==> config.mk <==
export PLATFORM = asap7
export DESIGN_NAME = token_matcher
export DESIGN_NICKNAME = d
export VERILOG_FILES = /design/src/rtl/nest_checker_pkg.sv /design/src/rtl/nest_checker_token_matcher.sv
export SDC_FILE = /design/constraint.sdc
export NUM_CORES = 1
export LEC_CHECK = 0
export BUFFER_PORTS_ARGS = -buffer_cell BUFx2_ASAP7_75t_R
export CORE_MARGIN = 1
export CORE_UTILIZATION = 50
export CORNER = WC
export DETAILED_ROUTE_END_ITERATION = 16
export PLACE_DENSITY_LB_ADDON = 0.2
export SETUP_SLACK_MARGIN = 15.0
export SLEW_MARGIN = 25
export SYNTH_ARGS = -nofsm -noshare
export SYNTH_HDL_FRONTEND = slang
export SYNTH_SLANG_ARGS = --single-unit
==> constraint.sdc <==
# times in ps, capacitances in fF
create_clock -name clk_i -period 590 [get_ports clk_i]
set_input_delay 118 -clock clk_i [delete_from_list [all_inputs] [get_ports clk_i]]
set_output_delay 118 -clock clk_i [all_outputs]
set_load 10 [all_outputs]
==> src/rtl/nest_checker_pkg.sv <==
// Shared constants for the nested begin/end, case/endcase checker.
// Keywords are indexed 0..3 as begin, end, case, endcase.
package nest_checker_pkg;

  localparam logic [3:0] LEN_BEGIN   = 4'd5;
  localparam logic [3:0] LEN_END     = 4'd3;
  localparam logic [3:0] LEN_CASE    = 4'd4;
  localparam logic [3:0] LEN_ENDCASE = 4'd7;
  localparam logic [3:0] IDX_MAX     = 4'd8;

  localparam logic [1:0] ERR_NONE      = 2'd0;
  localparam logic [1:0] ERR_UNDERFLOW = 2'd1;
  localparam logic [1:0] ERR_MISMATCH  = 2'd2;
  localparam logic [1:0] ERR_OVERFLOW  = 2'd3;

  localparam logic TYPE_B = 1'b0;
  localparam logic TYPE_C = 1'b1;

  typedef enum logic [2:0] {
    TOK_NONE    = 3'd0,
    TOK_OPEN_B  = 3'd1,
    TOK_OPEN_C  = 3'd2,
    TOK_CLOSE_B = 3'd3,
    TOK_CLOSE_C = 3'd4
  } tok_kind_e;

  function automatic logic [3:0] kw_len(input logic [1:0] kw);
    case (kw)
      2'd0:    kw_len = LEN_BEGIN;
      2'd1:    kw_len = LEN_END;
      2'd2:    kw_len = LEN_CASE;
      default: kw_len = LEN_ENDCASE;
    endcase
  endfunction

  // Keywords are stored left-aligned in 56 bits; character i sits at byte i from the MSB.
  function automatic logic [7:0] kw_char(input logic [1:0] kw, input logic [3:0] i);
    logic [55:0] s;
    logic [5:0]  base;
    case (kw)
      2'd0:    s = {"begin", 16'h0000};
      2'd1:    s = {"end", 32'h0000_0000};
      2'd2:    s = {"case", 24'h00_0000};
      default: s = "endcase";
    endcase
    base = 6'd55 - {i[2:0], 3'b000};
    if (i < 4'd7) begin
      kw_char = s[base -: 8];
    end else begin
      kw_char = 8'h00;
    end
  endfunction

endpackage

==> src/rtl/nest_checker_token_matcher.sv <==
// Case-folding keyword recogniser; emits a combinational token pulse on each space.
module token_matcher
  import nest_checker_pkg::*;
(
  input  logic       clk_i,
  input  logic       reset_i,
  input  logic       in_valid_i,
  input  logic [7:0] in_i,
  output logic       tok_valid_o,
  output tok_kind_e  tok_kind_o
);

  logic [3:0] idx_q, idx_d;
  logic [3:0] live_q, live_d;
  logic [7:0] ch_s;

  // Fold upper-case letters to lower case.
  always_comb begin
    if (in_i >= 8'h41 && in_i <= 8'h5a) begin
      ch_s = in_i | 8'h20;
    end else begin
      ch_s = in_i;
    end
  end

  // Token evaluation on delimiters, flag pruning and index advance otherwise.
  always_comb begin
    idx_d       = idx_q;
    live_d      = live_q;
    tok_valid_o = 1'b0;
    tok_kind_o  = TOK_NONE;
    if (in_valid_i) begin
      if (ch_s == 8'h20) begin
        tok_valid_o = 1'b1;
        if (live_q[0] && idx_q == LEN_BEGIN) begin
          tok_kind_o = TOK_OPEN_B;
        end else if (live_q[1] && idx_q == LEN_END) begin
          tok_kind_o = TOK_CLOSE_B;
        end else if (live_q[2] && idx_q == LEN_CASE) begin
          tok_kind_o = TOK_OPEN_C;
        end else if (live_q[3] && idx_q == LEN_ENDCASE) begin
          tok_kind_o = TOK_CLOSE_C;
        end else begin
          tok_kind_o = TOK_NONE;
        end
        idx_d  = 4'd0;
        live_d = 4'hf;
      end else begin
        for (int k = 0; k < 4; k++) begin
          if (idx_q >= kw_len(2'(k)) || ch_s != kw_char(2'(k), idx_q)) begin
            live_d[k] = 1'b0;
          end else begin
            live_d[k] = live_q[k];
          end
        end
        idx_d = (idx_q == IDX_MAX) ? IDX_MAX : idx_q + 4'd1;
      end
    end else begin
      idx_d = idx_q;
    end
  end

  // Matcher state register.
  always_ff @(posedge clk_i) begin
    if (reset_i) begin
      idx_q  <= 4'd0;
      live_q <= 4'hf;
    end else begin
      idx_q  <= idx_d;
      live_q <= live_d;
    end
  end

endmodule

==> asap7_excerpts/config.mk <==
# Some lines of asap7/config.mk
# The design's config.mk overrides what is set with ?=.
export DONT_USE_CELLS          = *x1p*_ASAP7* *xp*_ASAP7*
export DONT_USE_CELLS          += SDF* ICG*
export PLACE_DENSITY ?= 0.60
export MIN_ROUTING_LAYER       ?= M2
export MIN_CLK_ROUTING_LAYER   ?= M4
export MAX_ROUTING_LAYER       ?= M7
==> asap7_excerpts/tech.lef <==
# Some lines of asap7/lef/asap7_tech_1x_201209.lef
LAYER M2
  TYPE ROUTING ;
  DIRECTION HORIZONTAL ;
  WIDTH 0.018 ;
  PITCH 0.045 0.036 ;
END M2
LAYER M3
  TYPE ROUTING ;
  DIRECTION VERTICAL ;
  PITCH 0.036 ;
  WIDTH 0.018 ;
END M3
LAYER M4
  TYPE ROUTING ;
  DIRECTION HORIZONTAL ;
  PITCH 0.048 ;
  WIDTH 0.024 ;
END M4
LAYER M5
  TYPE ROUTING ;
  DIRECTION VERTICAL ;
  PITCH 0.048 ;
  WIDTH 0.024 ;
END M5
LAYER M6
  TYPE ROUTING ;
  DIRECTION HORIZONTAL ;
  PITCH 0.064 ;
  WIDTH 0.032 ;
END M6
LAYER M7
  TYPE ROUTING ;
  DIRECTION VERTICAL ;
  PITCH 0.064 ;
  WIDTH 0.032 ;
  TYPE ROUTING ;
  DIRECTION VERTICAL ;
END M7
# Some lines of asap7/lef/asap7sc7p5t_28_R_1x_220121a.lef
SITE asap7sc7p5t
  CLASS CORE ;
  SIZE 0.054 BY 0.270 ;
END asap7sc7p5t
==> asap7_excerpts/setRC.tcl <==
# Some lines of asap7/setRC.tcl
# Resistance in kohm and capacitance in fF, per um of wire. Final timing uses extracted values instead.
set_layer_rc -layer M2 -resistance 4.62311E-02 -capacitance 1.84542E-01
set_layer_rc -layer M3 -resistance 3.63251E-02 -capacitance 1.53955E-01
set_layer_rc -layer M4 -resistance 2.03083E-02 -capacitance 1.89434E-01
set_layer_rc -layer M5 -resistance 1.93005E-02 -capacitance 1.71593E-01
set_layer_rc -layer M6 -resistance 1.18619E-02 -capacitance 1.76146E-01
set_layer_rc -layer M7 -resistance 1.25311E-02 -capacitance 1.47030E-01
set_wire_rc -signal -resistance 3.23151E-02 -capacitance 1.73323E-01
set_wire_rc -clock -resistance 5.13971E-02 -capacitance 1.44549E-01
==> asap7_excerpts/cells.lib <==
/* Excerpt of the cell library that the flow read, with its values unchanged. Cells: for some kinds
   of gate, the type with the most instances after synthesis (run 1). It also covers part of the
   worst setup path after synthesis (run 1). Some of that path's arcs have their delay table, with
   only the index points near the path's slews and loads. The other tables are samples, cut to their
   first index points. All files have the units and conditions of the first. Other cells, attributes
   and tables are omitted. */
/* asap7/lib/NLDM/asap7sc7p5t_INVBUF_RVT_SS_nldm_220122.lib.gz */
library (asap7sc7p5t_INVBUF_RVT_SS_nldm_211120) {
  delay_model : table_lookup;
  capacitive_load_unit (1,ff);
  leakage_power_unit : "1pW";
  time_unit : "1ps";
  voltage_unit : "1V";
  input_threshold_pct_fall : 50;
  input_threshold_pct_rise : 50;
  nom_temperature : 100;
  nom_voltage : 0.63;
  output_threshold_pct_fall : 50;
  output_threshold_pct_rise : 50;
  slew_lower_threshold_pct_fall : 10;
  slew_lower_threshold_pct_rise : 10;
  slew_upper_threshold_pct_fall : 90;
  slew_upper_threshold_pct_rise : 90;
  operating_conditions (PVT_0P63V_100C) {
    process : 1;
    temperature : 100;
    voltage : 0.63;
  }
  lu_table_template (delay_template_7x7_x1) {
    variable_1 : input_net_transition;
    variable_2 : total_output_net_capacitance;
  }
  cell (BUFx3_ASAP7_75t_R) {
    area : 0.08748;
    pin (Y) {
      direction : output;
      function : "A";
      max_capacitance : 92.16;
      timing () {
        related_pin : "A";
        timing_sense : positive_unate;
        timing_type : combinational;
        cell_fall (delay_template_7x7_x1) {
          index_1 ("5, 10");
          index_2 ("1.44, 2.88, 5.76, 11.52");
          values ( \
            "24.8193, 28.1881, 33.8516, 43.8214", \
            "26.432, 29.8185, 35.4588, 45.4512" \
          );
        }
      }
    }
    pin (A) {
      direction : input;
      capacitance : 0.587707;
    }
  }
  cell (BUFx4f_ASAP7_75t_R) {
    area : 0.11664;
    pin (Y) {
      direction : output;
      function : "A";
      max_capacitance : 184.32;
      timing () {
        related_pin : "A";
        timing_sense : positive_unate;
        timing_type : combinational;
        cell_rise (delay_template_7x7_x1) {
          index_1 ("10, 20, 40, 80");
          index_2 ("11.52, 23.04");
          values ( \
            "39.8975, 58.6257", \
            "43.5841, 62.3185", \
            "50.2583, 69.0199", \
            "60.1132, 78.9645" \
          );
        }
      }
    }
    pin (A) {
      direction : input;
      capacitance : 0.948612;
    }
  }
  cell (INVx1_ASAP7_75t_R) {
    area : 0.04374;
    leakage_power () {
      value : 707.158;
    }
    pin (Y) {
      direction : output;
      function : "!A";
      max_capacitance : 46.08;
      timing () {
        related_pin : "A";
        timing_sense : negative_unate;
        timing_type : combinational;
        cell_rise (delay_template_7x7_x1) {
          index_1 ("10, 20, 40");
          index_2 ("0.72, 1.44");
          values ( \
            "11.7055, 16.4251", \
            "15.21, 20.0288", \
            "20.1677, 26.8262" \
          );
        }
      }
    }
    pin (A) {
      direction : input;
      capacitance : 0.578766;
    }
  }
}
/* asap7/lib/NLDM/asap7sc7p5t_SIMPLE_RVT_SS_nldm_211120.lib.gz */
library (asap7sc7p5t_SIMPLE_RVT_SS_nldm_211120) {
  lu_table_template (delay_template_7x7_x1) {
    variable_1 : input_net_transition;
    variable_2 : total_output_net_capacitance;
  }
  power_lut_template (power_template_7x7_x1) {
    variable_1 : input_transition_time;
    variable_2 : total_output_net_capacitance;
  }
  cell (AND3x1_ASAP7_75t_R) {
    area : 0.08748;
    leakage_power () {
      value : 1507.8;
    }
    pin (Y) {
      direction : output;
      function : "(A * B * C)";
      max_capacitance : 46.08;
      timing () {
        related_pin : "B";
        timing_sense : positive_unate;
        timing_type : combinational;
        cell_rise (delay_template_7x7_x1) {
          index_1 ("20, 40");
          index_2 ("0.72, 1.44, 2.88");
          values ( \
            "37.3614, 43.2361, 53.491", \
            "42.0792, 47.922, 58.1606" \
          );
        }
      }
      internal_power () {
        related_pin : "C";
        rise_power (power_template_7x7_x1) {
          index_1 ("5, 10");
          index_2 ("0.72, 1.44");
          values ( \
            "0.080771, 0.0837725", \
            "0.0788434, 0.0817782" \
          );
        }
      }
    }
    pin (A) {
      direction : input;
      capacitance : 0.548668;
    }
    pin (B) {
      direction : input;
      capacitance : 0.511133;
    }
    pin (C) {
      direction : input;
      capacitance : 0.510343;
    }
  }
  cell (OR3x1_ASAP7_75t_R) {
    area : 0.08748;
    leakage_power () {
      value : 1201.74;
    }
    pin (Y) {
      direction : output;
      function : "(A) + (B) + (C)";
      max_capacitance : 46.08;
    }
    pin (A) {
      direction : input;
      capacitance : 0.549179;
    }
    pin (B) {
      direction : input;
      capacitance : 0.510903;
    }
    pin (C) {
      direction : input;
      capacitance : 0.511424;
    }
  }
  cell (OR5x1_ASAP7_75t_R) {
    area : 0.11664;
    pin (Y) {
      direction : output;
      function : "(A) + (B) + (C) + (D) + (E)";
      max_capacitance : 46.08;
      timing () {
        related_pin : "C";
        timing_sense : positive_unate;
        timing_type : combinational;
        cell_fall (delay_template_7x7_x1) {
          index_1 ("20, 40");
          index_2 ("0.72, 1.44");
          values ( \
            "70.1291, 77.1945", \
            "73.5133, 80.5999" \
          );
        }
      }
    }
    pin (A) {
      direction : input;
      capacitance : 0.483058;
    }
    pin (B) {
      direction : input;
      capacitance : 0.434739;
    }
    pin (C) {
      direction : input;
      capacitance : 0.433194;
    }
    pin (D) {
      direction : input;
      capacitance : 0.434474;
    }
    pin (E) {
      direction : input;
      capacitance : 0.47167;
    }
  }
}
======== Word-level counts from Yosys, hierarchy flattened ========
Cells that the tools add are included.
operators by class
  add/sub/neg operators ................... 2
  div/mod/pow operators ................... 0
  order comparisons ....................... 7
  multiply operators ...................... 0
  equal/unequal tests ..................... 10
  shifts and indexed selects .............. 4
  bitwise operators ....................... 0
  reduce and logical (&&, ||, !) cells .... 17
  mux-type cells .......................... 28
operators by type and width
  operator                   count
  $shiftx A63 B7 Y8 const A  4
  $mux W8                    12
  $ne A8 B8 Y1               4
  $mux W3                    6
  $eq A4 B3 Y1 const B       3
  $ge A4 B3 Y1 const B       3
  $mux W4                    3
  $eq A8 B6 Y1 const B       1
  $ge A8 B7 Y1 const B       1
  $le A8 B7 Y1 const B       1
  $reduce_and A2 Y1          4
  $reduce_bool A2 Y1         4
  $mux W1                    6
  $mux W6                    1
  $sub A6 B6 Y6 const A      1
  $logic_and A1 B1 Y1        5
  $add A4 B1 Y4 const B      1
  $eq A4 B2 Y1 const B       1
  $eq A4 B4 Y1 const B       1
  $ge A4 B2 Y1 const B       1
  $logic_or A1 B1 Y1         4
  $lt A4 B3 Y1 const B       1
storage, ports and cells
  memories ................................ 0
  memory bits (writable) .................. 0
  ROM bits ................................ 0
  bits in latches ......................... 0
  output and inout port bits .............. 4
  input port bits ......................... 11
  flip-flop bits (word level) ............. 8

======== Longest topological paths before layout ========
Gate-level depths: netlist (run 1).
  depth after elaboration ................. 10
  gate-level depth with buffers ........... 8
  depth with buffers taken out ............ 6

======== Worst setup path after synthesis (run 1) ========
No wires, ideal clock.
  path kind ............................... input-to-output
  start ................................... in in_i[0]
  end ..................................... out tok_kind_o[2]
  setup slack ............................. 15.0 ps
  required time ........................... 472.0 ps
  arrival ................................. 457.0 ps
  path buffers ............................ 2
  cell stages on the path ................. 6
  cells stage by stage .................... BUFx3 > OR5x1 > INVx1 > AND3x1 > BUFx4f > AND5x1
between the ends
  cells in the longest elaborated chain, start to end .. 6
RTL lines
  item                                          RTL line                          source
  start: declaration                            nest_checker_token_matcher.sv:8   input logic [7:0] in_i,
  $ge A8 B7 Y1 or $le A8 B7 Y1 (tied branches)  nest_checker_token_matcher.sv:19  if (in_i >= 8'h41 && in_i <= 8'h5a) begin
  $logic_and A1 B1 Y1                           nest_checker_token_matcher.sv:19
  $mux W6 (*)                                   nest_checker_token_matcher.sv:19
  $eq A8 B6 Y1 (*)                              nest_checker_token_matcher.sv:33  if (ch_s == 8'h20) begin
  $mux W3 (*)                                   nest_checker_token_matcher.sv:33
  $mux W3 (*)                                   nest_checker_token_matcher.sv:32  if (in_valid_i) begin
  end: declaration                              nest_checker_token_matcher.sv:10  output tok_kind_e tok_kind_o
Mark *: on every way between the ends. The rest lies on a longest branch, timed or not.

======== Worst setup path in the final report (run 1) ========
  start ................................... reg idx_q[0]
  end ..................................... out tok_kind_o[1]
between the ends
  cells in the longest elaborated chain, start to end .. 7
RTL lines
  item                      RTL line                          source
  start: declaration        nest_checker_token_matcher.sv:13  logic [3:0] idx_q, idx_d;
  start signal: assignment  nest_checker_token_matcher.sv:69  idx_q <= idx_d;
  $eq A4 B3 Y1              nest_checker_token_matcher.sv:39  end else if (live_q[2] && idx_q == LEN_CASE) begin
  $logic_and A1 B1 Y1       nest_checker_token_matcher.sv:39
  $mux W3                   nest_checker_token_matcher.sv:39
  $mux W3                   nest_checker_token_matcher.sv:37  end else if (live_q[1] && idx_q == LEN_END) begin
  $mux W3 (*)               nest_checker_token_matcher.sv:35  if (live_q[0] && idx_q == LEN_BEGIN) begin
  $mux W3 (*)               nest_checker_token_matcher.sv:33
  $mux W3 (*)               nest_checker_token_matcher.sv:32
Marked as above.

======== The excerpt's cells in the synthesized netlist (run 1) ========
cells by type
  cell type                      count  area (um2)
  AND3x1                         12     1.050
  INVx1                          11     0.481
  OR3x1                          9      0.787
  BUFx4f                         3      0.350
  OR5x1                          3      0.350
  BUFx3                          2      0.175
  types not in the excerpt (22)  79     10.119
  total                          119    13.312

======== Worst setup path after synthesis (run 1), arc by arc ========
No wires, ideal clock.
launch
  path kind ............................... input-to-output
  input arrival ........................... 118.0 ps
arc by arc
  cell type  pins    edge in and out  slew at the input (ps)  load capacitance (fF)  arc delay (ps)
  BUFx3      A to Y  fall to fall     0.0                     5.09                   30.9
  OR5x1      C to Y  fall to fall     24.3                    1.08                   74.4
  INVx1      A to Y  fall to rise     30.1                    0.93                   19.4
  AND3x1     B to Y  rise to rise     22.6                    0.95                   39.8
  BUFx4f     A to Y  rise to rise     23.3                    12.91                  46.9
  AND5x1     D to Y  rise to rise     51.4                    10.00                  127.5
at the end point
  arrival ................................. 457.0 ps
  required time ........................... 472.0 ps
  setup slack ............................. 15.0 ps

==> results of run 1 <==
==> layout by cell type, fill, tap and decap left out, drive strengths merged <==
master	n
BUF	22
AND3	12
INV	12
OR3	9
OA21	8
DFFHQN	8
NOR2	7
OAI21	6
AOI21	6
NAND2	5
AND2	5
AO21	5
XNOR2	5
OR5	3
OR2	3
AND4	3
XOR2	3
OA211	3
OR4	2
AND5	2
AO32	2
MAJ	1
==> critical path: stages, from the launching register on <==
cell and delay (ps):
DFFHQNx1 155, NAND2x1 47, OR3x1 54, NAND2x1 17, AND4x1 47, BUFx2 61
==> power groups by stage <==
stage,clock (W),combinational (W),sequential (W)
after global routing,0.00000919,0.0000140,0.0000147
after floorplan,0,0.0000122,0.0000143
after detailed placement,0,0.0000133,0.0000150
final,0.00000888,0.0000134,0.0000146
after CTS,0.00000873,0.0000133,0.0000146
after global placement,0,0.0000132,0.0000150
==> sequential cells by signal, summed over array words and instances, names as in the netlist <==
signal and cells:
live_q 4, idx_q 4
==> metrics by stage <==
stage	worst slack, ps	instances
2_1_floorplan	15.0	119
3_3_place_gp	36.5	165
3_5_place_dp	35.2	165
4_1_cts	33.2	168
5_1_grt	22.4	168
6_report	31.1	168
==> kinds of logic (layout without fill, tap and decap cells) <==
kind of cell | count (synthesis) | count (layout) | share of synthesized area (%)
AOI/OAI and AO/OA | 30 | 30 | 24.3
xor gates and xnor gates | 8 | 8 | 9.75
adders and majority gates | 1 | 1 | 0.986
buffers and inverters | 21 | 34 | 12.3
DFF | 8 | 8 | 17.5
and+or+nand+nor | 51 | 51 | 35.2
==> per-layer routing <==
metal | vias up | global-route usage (%) | part of all wire (%)
M1 | 445 | - | -
M3 | 70 | 14.5 | 51
M4 | 11 | 2.73 | 9.2
M5 | 0 | 1.10 | 1.5
M6 | 0 | 0 | 0
M2 | 610 | 16.4 | 38
M7 | - | 0 | 0
==> area by class of cell <==
class | count | area, µm²
timing repair buffer | 19 | 1.39
clock buffer | 3 | 0.219
sequential | 8 | 2.33
multi-input combinational | 90 | 9.35
fill | 167 | 10.0
inverter | 12 | 0.554
tap | 36 | 1.05
==> worst max-delay path by stage <==
stage / from / endpoint
final: idx_q[0]$_SDFFE_PP0P_ / tok_kind_o[1]
after detailed placement: in_i[2] / tok_kind_o[2]
after global routing: idx_q[0]$_SDFFE_PP0P_ / tok_kind_o[1]
after floorplan: in_i[0] / tok_kind_o[2]
after CTS: in_i[2] / tok_kind_o[2]
after global placement: in_i[2] / tok_kind_o[2]
==> results.sh, run 1 <==
export IMPL_p_per_area_mw_per_mm2=2480
export IMPL_fin_crit_sh_pct=94.7
export IMPL_synth_top_area_share_pct=17.5
export IMPL_final_util_pct=59.7
export IMPL_p_seq_share_pct=39.7
export IMPL_hp_class="reg2reg"
export IMPL_core_rowCount=18
export IMPL_max_vdd_ir_drop_mv=0.900
export IMPL_p_int_w=0.0000247
export IMPL_port_buffer_count=14
export IMPL_timing_fmax_mhz=1790
export IMPL_wl_per_cell_um=1.62
export IMPL_die_w_um=7.16
export IMPL_critPathLaunchType="flop"
export IMPL_worst_setup_path_type="reg2out"
export IMPL_synth_commonest_cells="AND3x1, INVx1, OR3x1"
export IMPL_wl_m3_um=138
export IMPL_route_detailed_drc=0
export IMPL_finalCriticalPeriod_ps=559
export IMPL_fp_coreArea_um2=24.9
export IMPL_die_area_um2=51.3
export IMPL_num_antenna_cells=0
export IMPL_viasPerCell=6.76
export IMPL_p_switching_w=0.0000120
export IMPL_rsz0062_at_grt="false"
export IMPL_drive_gt1_share_pct=37.9
export IMPL_grt_pass1_vias=1074
export IMPL_cp_arrival_ps=441
export IMPL_synth_area_leaders="DFFHQNx1, AND3x1, OA21x2"
export IMPL_fin_hold_ws_ps=77.1
export IMPL_skew_ps=2.89
export IMPL_hold_viol=0
export IMPL_initialDrtViolationCount=25
export IMPL_r2r_slack_ps=106
export IMPL_die_height_um=7.16
export IMPL_critPathRequiredTime_ps=472
export IMPL_r2r_end="live_q[3]$_SDFFE_PP1P_"
export IMPL_r2r_start="idx_q[0]$_SDFFE_PP0P_"
export IMPL_initial_core_util_pct=53.4
export IMPL_cts_resized=0
export IMPL_outcome="completed"
export IMPL_slew_headroom_pct=42.3
export IMPL_reg2reg_depth=6
export IMPL_synth_ff_type="DFFHQNx1"
export IMPL_hold_buffers=0
export IMPL_min_to="live_q[1]$_SDFFE_PP1P_"
export IMPL_ys_warn_count=1
export IMPL_grt_pass1_wl_um=472
export IMPL_gp_congestion=0.483
export IMPL_placed_area_um2=14.7
export IMPL_synthDistinctLibCells=28
export IMPL_tritoncts="built"
export IMPL_first_pass_iters=2
export IMPL_wirelength_um=272
export IMPL_worst_pin_slew_ps=185
export IMPL_cts_root_buf="BUFx2"
export IMPL_hold_path_depth=1
export IMPL_io_pins=15
export IMPL_tns_ps=0
export IMPL_synth_yosys_seq_area_share_pct=17.5
export IMPL_wl_m2_um=103
export IMPL_m4_length_um=25
export IMPL_clkSlewWorstSetupHoldPaths_ps=26
export IMPL_pwr_share_clk_pct=24.1
export IMPL_power_leakage_nw=173
export IMPL_clk_latency_ps=57
export IMPL_synth_most_common_cell="AND3x1"
export IMPL_ys_ff_latch=8
export IMPL_synth_area_per_cell_um2=0.112
export IMPL_cp_max_fo=15
export IMPL_power_switching_share_pct=32.6
export IMPL_dp_hpwl_um=215
export IMPL_maxCapViolations=0
export IMPL_htree_levels=1
export IMPL_ant_nets=0
export IMPL_ys_async_sr_fraction_pct=0
export IMPL_setup_violations=0
export IMPL_final_nets=145
export IMPL_syn_nets=130
export IMPL_finish_instance_area_um2=14.9
export IMPL_numCtsBuffers=3
export IMPL_overflow=0
export IMPL_synth_area_um2=13.3
export IMPL_hp_start="live_q[1]$_SDFFE_PP1P_"
export IMPL_synthCells=119
export IMPL_yosysTopAreaCell="DFFHQNx1"
export IMPL_pwr_share_comb_pct=36.3
export IMPL_end_kind="output pin"
export IMPL_grt_max_degree=16
export IMPL_grtUsageTotal_pct=7.16
export IMPL_clock_sinks=8
export IMPL_via_count=1136
export IMPL_power_w=0.0000369
export IMPL_slew_violations=0
export IMPL_clockBufferDepth=2
export IMPL_cts_setup_buffers=0
export IMPL_area_growth_pct=11.8
Power figures use the tool's default switching activity.
==> run 2: changes to the inputs <==
Settings changed: ABC_AREA from default to 1.
==> results.sh, run 2 <==
export IMPL_outcome="completed"
export IMPL_slew_headroom_pct=67.0
export IMPL_placed_area_um2=17.7
export IMPL_synth_yosys_seq_area_share_pct=14.6
export IMPL_synthAdderAreaFrac_pct=0
export IMPL_viasPerCell=5.90
export IMPL_grt_max_degree=8
export IMPL_tritoncts="built"
export IMPL_area_growth_pct=12.4
export IMPL_numCtsBuffers=3
export IMPL_synthCells=135
export IMPL_syn_nets=146
export IMPL_cts_setup_buffers=0
export IMPL_initial_core_util_pct=52.6
export IMPL_mostFrequentLayoutCells="BUFx2, NOR2x1, NAND2x1"
export IMPL_htree_levels=1
export IMPL_power_leakage_nw=209
export IMPL_timing_fmax_mhz=1780
export IMPL_cp_buffers_inverters=3
export IMPL_final_nets=165
export IMPL_critPathLaunchType="input port"
export IMPL_synth_area_per_cell_um2=0.118
export IMPL_clkSlewWorstSetupHoldPaths_ps=22
export IMPL_yosysTopAreaCell="DFFHQNx1"
export IMPL_synth_simple_area_share_pct=41.1
export IMPL_fin_ws_ps=28.9
export IMPL_ant_nets=0
export IMPL_critPathSlowestCell="OR3x2"
export IMPL_synth_most_common_cell="NOR2x1"
export IMPL_core_rowCount=20
export IMPL_reg_top3="idx_q: 4 flops, live_q: 4 flops"
export IMPL_finish_instance_area_um2=17.9
export IMPL_cp_top_family="simple AND/OR/NAND/NOR gates"
export IMPL_hold_buffers=0
export IMPL_maxCapViolations=0
export IMPL_ys_async_sr_fraction_pct=0
export IMPL_dp_hpwl_um=247
export IMPL_rsz0062_at_grt="false"
export IMPL_grt_pass1_wl_um=474
export IMPL_seq_area_um2=2.33
export IMPL_io_pins=15
export IMPL_synth_top_area_share_pct=14.6
export IMPL_slew_violations=0
export IMPL_die_area_um2=58.5
export IMPL_tns_ps=0
export IMPL_first_pass_iters=2
export IMPL_cp_max_fo=5
export IMPL_initialDrtViolationCount=2
export IMPL_die_w_um=7.65
export IMPL_wirelength_um=285
export IMPL_synth_compound_area_share_pct=22.1
export IMPL_fin_crit_sh_pct=95.1
export IMPL_skew_ps=2.76
export IMPL_synth_comb_area_leader="simple AND/OR/NAND/NOR gates"
export IMPL_cts_root_buf="BUFx2"
export IMPL_setup_violations=0
export IMPL_cp_arrival_ps=443
export IMPL_worstPathCellList="BUFx2, INVx1, NAND2x2, OR3x2, NOR2x2, NAND2x2, NOR2x2, AND4x2, BUFx2"
export IMPL_route_detailed_drc=0
export IMPL_ys_ff_latch=8
export IMPL_synth_area_leaders="DFFHQNx1, XOR2x2, NOR2x1"
export IMPL_grt_pass1_vias=1111
export IMPL_worst_pin_slew_ps=106
export IMPL_multi_input_area_um2=11.9
export IMPL_wl_per_cell_um=1.48
export IMPL_drive_gt1_share_pct=40.8
export IMPL_hp_class="reg2reg"
export IMPL_worst_setup_path_type="in2out"
export IMPL_fp_coreArea_um2=30.3
export IMPL_end_kind="output pin"
export IMPL_hold_viol=0
export IMPL_synth_area_um2=16.0
export IMPL_finalCriticalPeriod_ps=561
export IMPL_via_count=1133
export IMPL_dpl_worst_slack_ps=27.8
export IMPL_cts_resized=0
export IMPL_clockBufferDepth=2
export IMPL_fin_hold_ws_ps=76.8
export IMPL_layout_commonest_cell="BUFx2"
export IMPL_p_per_area_mw_per_mm2=2100
export IMPL_gp_congestion=0.490
export IMPL_fillers=186
export IMPL_synth_commonest_cells="NOR2x1, NAND2x1, INVx1"
export IMPL_ys_warn_count=1
export IMPL_cpPeakStageDelay_ps=60
export IMPL_die_height_um=7.65
export IMPL_synthDistinctLibCells=31
export IMPL_clock_sinks=8
export IMPL_max_vdd_ir_drop_mv=1.75
export IMPL_power_w=0.0000378
export IMPL_synth_ff_type="DFFHQNx1"
export IMPL_overflow=0
export IMPL_num_antenna_cells=0
export IMPL_port_buffer_count=14
export IMPL_critPathRequiredTime_ps=472
export IMPL_clk_latency_ps=54
export IMPL_synthXorXnorAreaFrac_pct=11.2
export IMPL_grtUsageTotal_pct=6.40
-- run 2: cells by family after synthesis --
group	after synthesis
xor+xnor	11
flops	8
simple gates	62
compound gates	30
buf+inv	24
-- run 2: layout make-up --
type / count / share of cell area (%)
multi-input combinational: 103 / 66.2
inverter: 19 / 5.36
sequential: 8 / 13.0
timing repair buffer: 19 / 7.72
clock buffer: 3 / 1.22
tap: 40 / 6.50
-- run 2: layer usage --
layer | GRT usage, % | routed length, µm | share of wire [%]
M6 | 0 | 0 | 0
M3 | 12.8 | 137 | 48
M2 | 14.3 | 115 | 40
M7 | 0 | 0 | 0
M5 | 2.24 | 11 | 3.9
M4 | 1.77 | 20 | 7.0
-- run 2: worst paths after layout --
| path | cells after the start | endpoint | slack, ps | startpoint |
|---|---|---|---|---|
| worst max-delay path | 9 | tok_kind_o[2] | 29 | in_i[3] |
| worst min-delay path | 1 | live_q[3]$_SDFFE_PP1P_ | 77 | live_q[3]$_SDFFE_PP1P_ |
| worst max register to register | 8 | live_q[3]$_SDFFE_PP1P_ | 178 | idx_q[0]$_SDFFE_PP0P_ |
| worst min register to register | 1 | live_q[3]$_SDFFE_PP1P_ | 77 | live_q[3]$_SDFFE_PP1P_ |
-- run 2: per-stage QoR --
stage               cells  utilization (%)
floorplan             135                -
global placement      188             58.2
detailed placement    188             58.2
CTS                   191             58.9
global route          192             59.2
finish                192             59.2
-- run 2: report_power, final --
group	total, W	switching (W)	leakage [nW]	internal [W]
clock	0.00000791	0.00000388	2.83	0.00000403
combinational	0.0000156	0.00000876	182	0.00000665
sequential	0.0000143	0.000000898	23.6	0.0000133
-- run 2: worst register-to-register path, stage by stage, from the launching register on --
cell      delay, ps
DFFHQNx1        118
BUFx2            63
INVx3            27
AO21x1           46
NOR2x1           26
NAND2x1          18
AND4x1           50
AOI21x1          22
OAI21x1          21
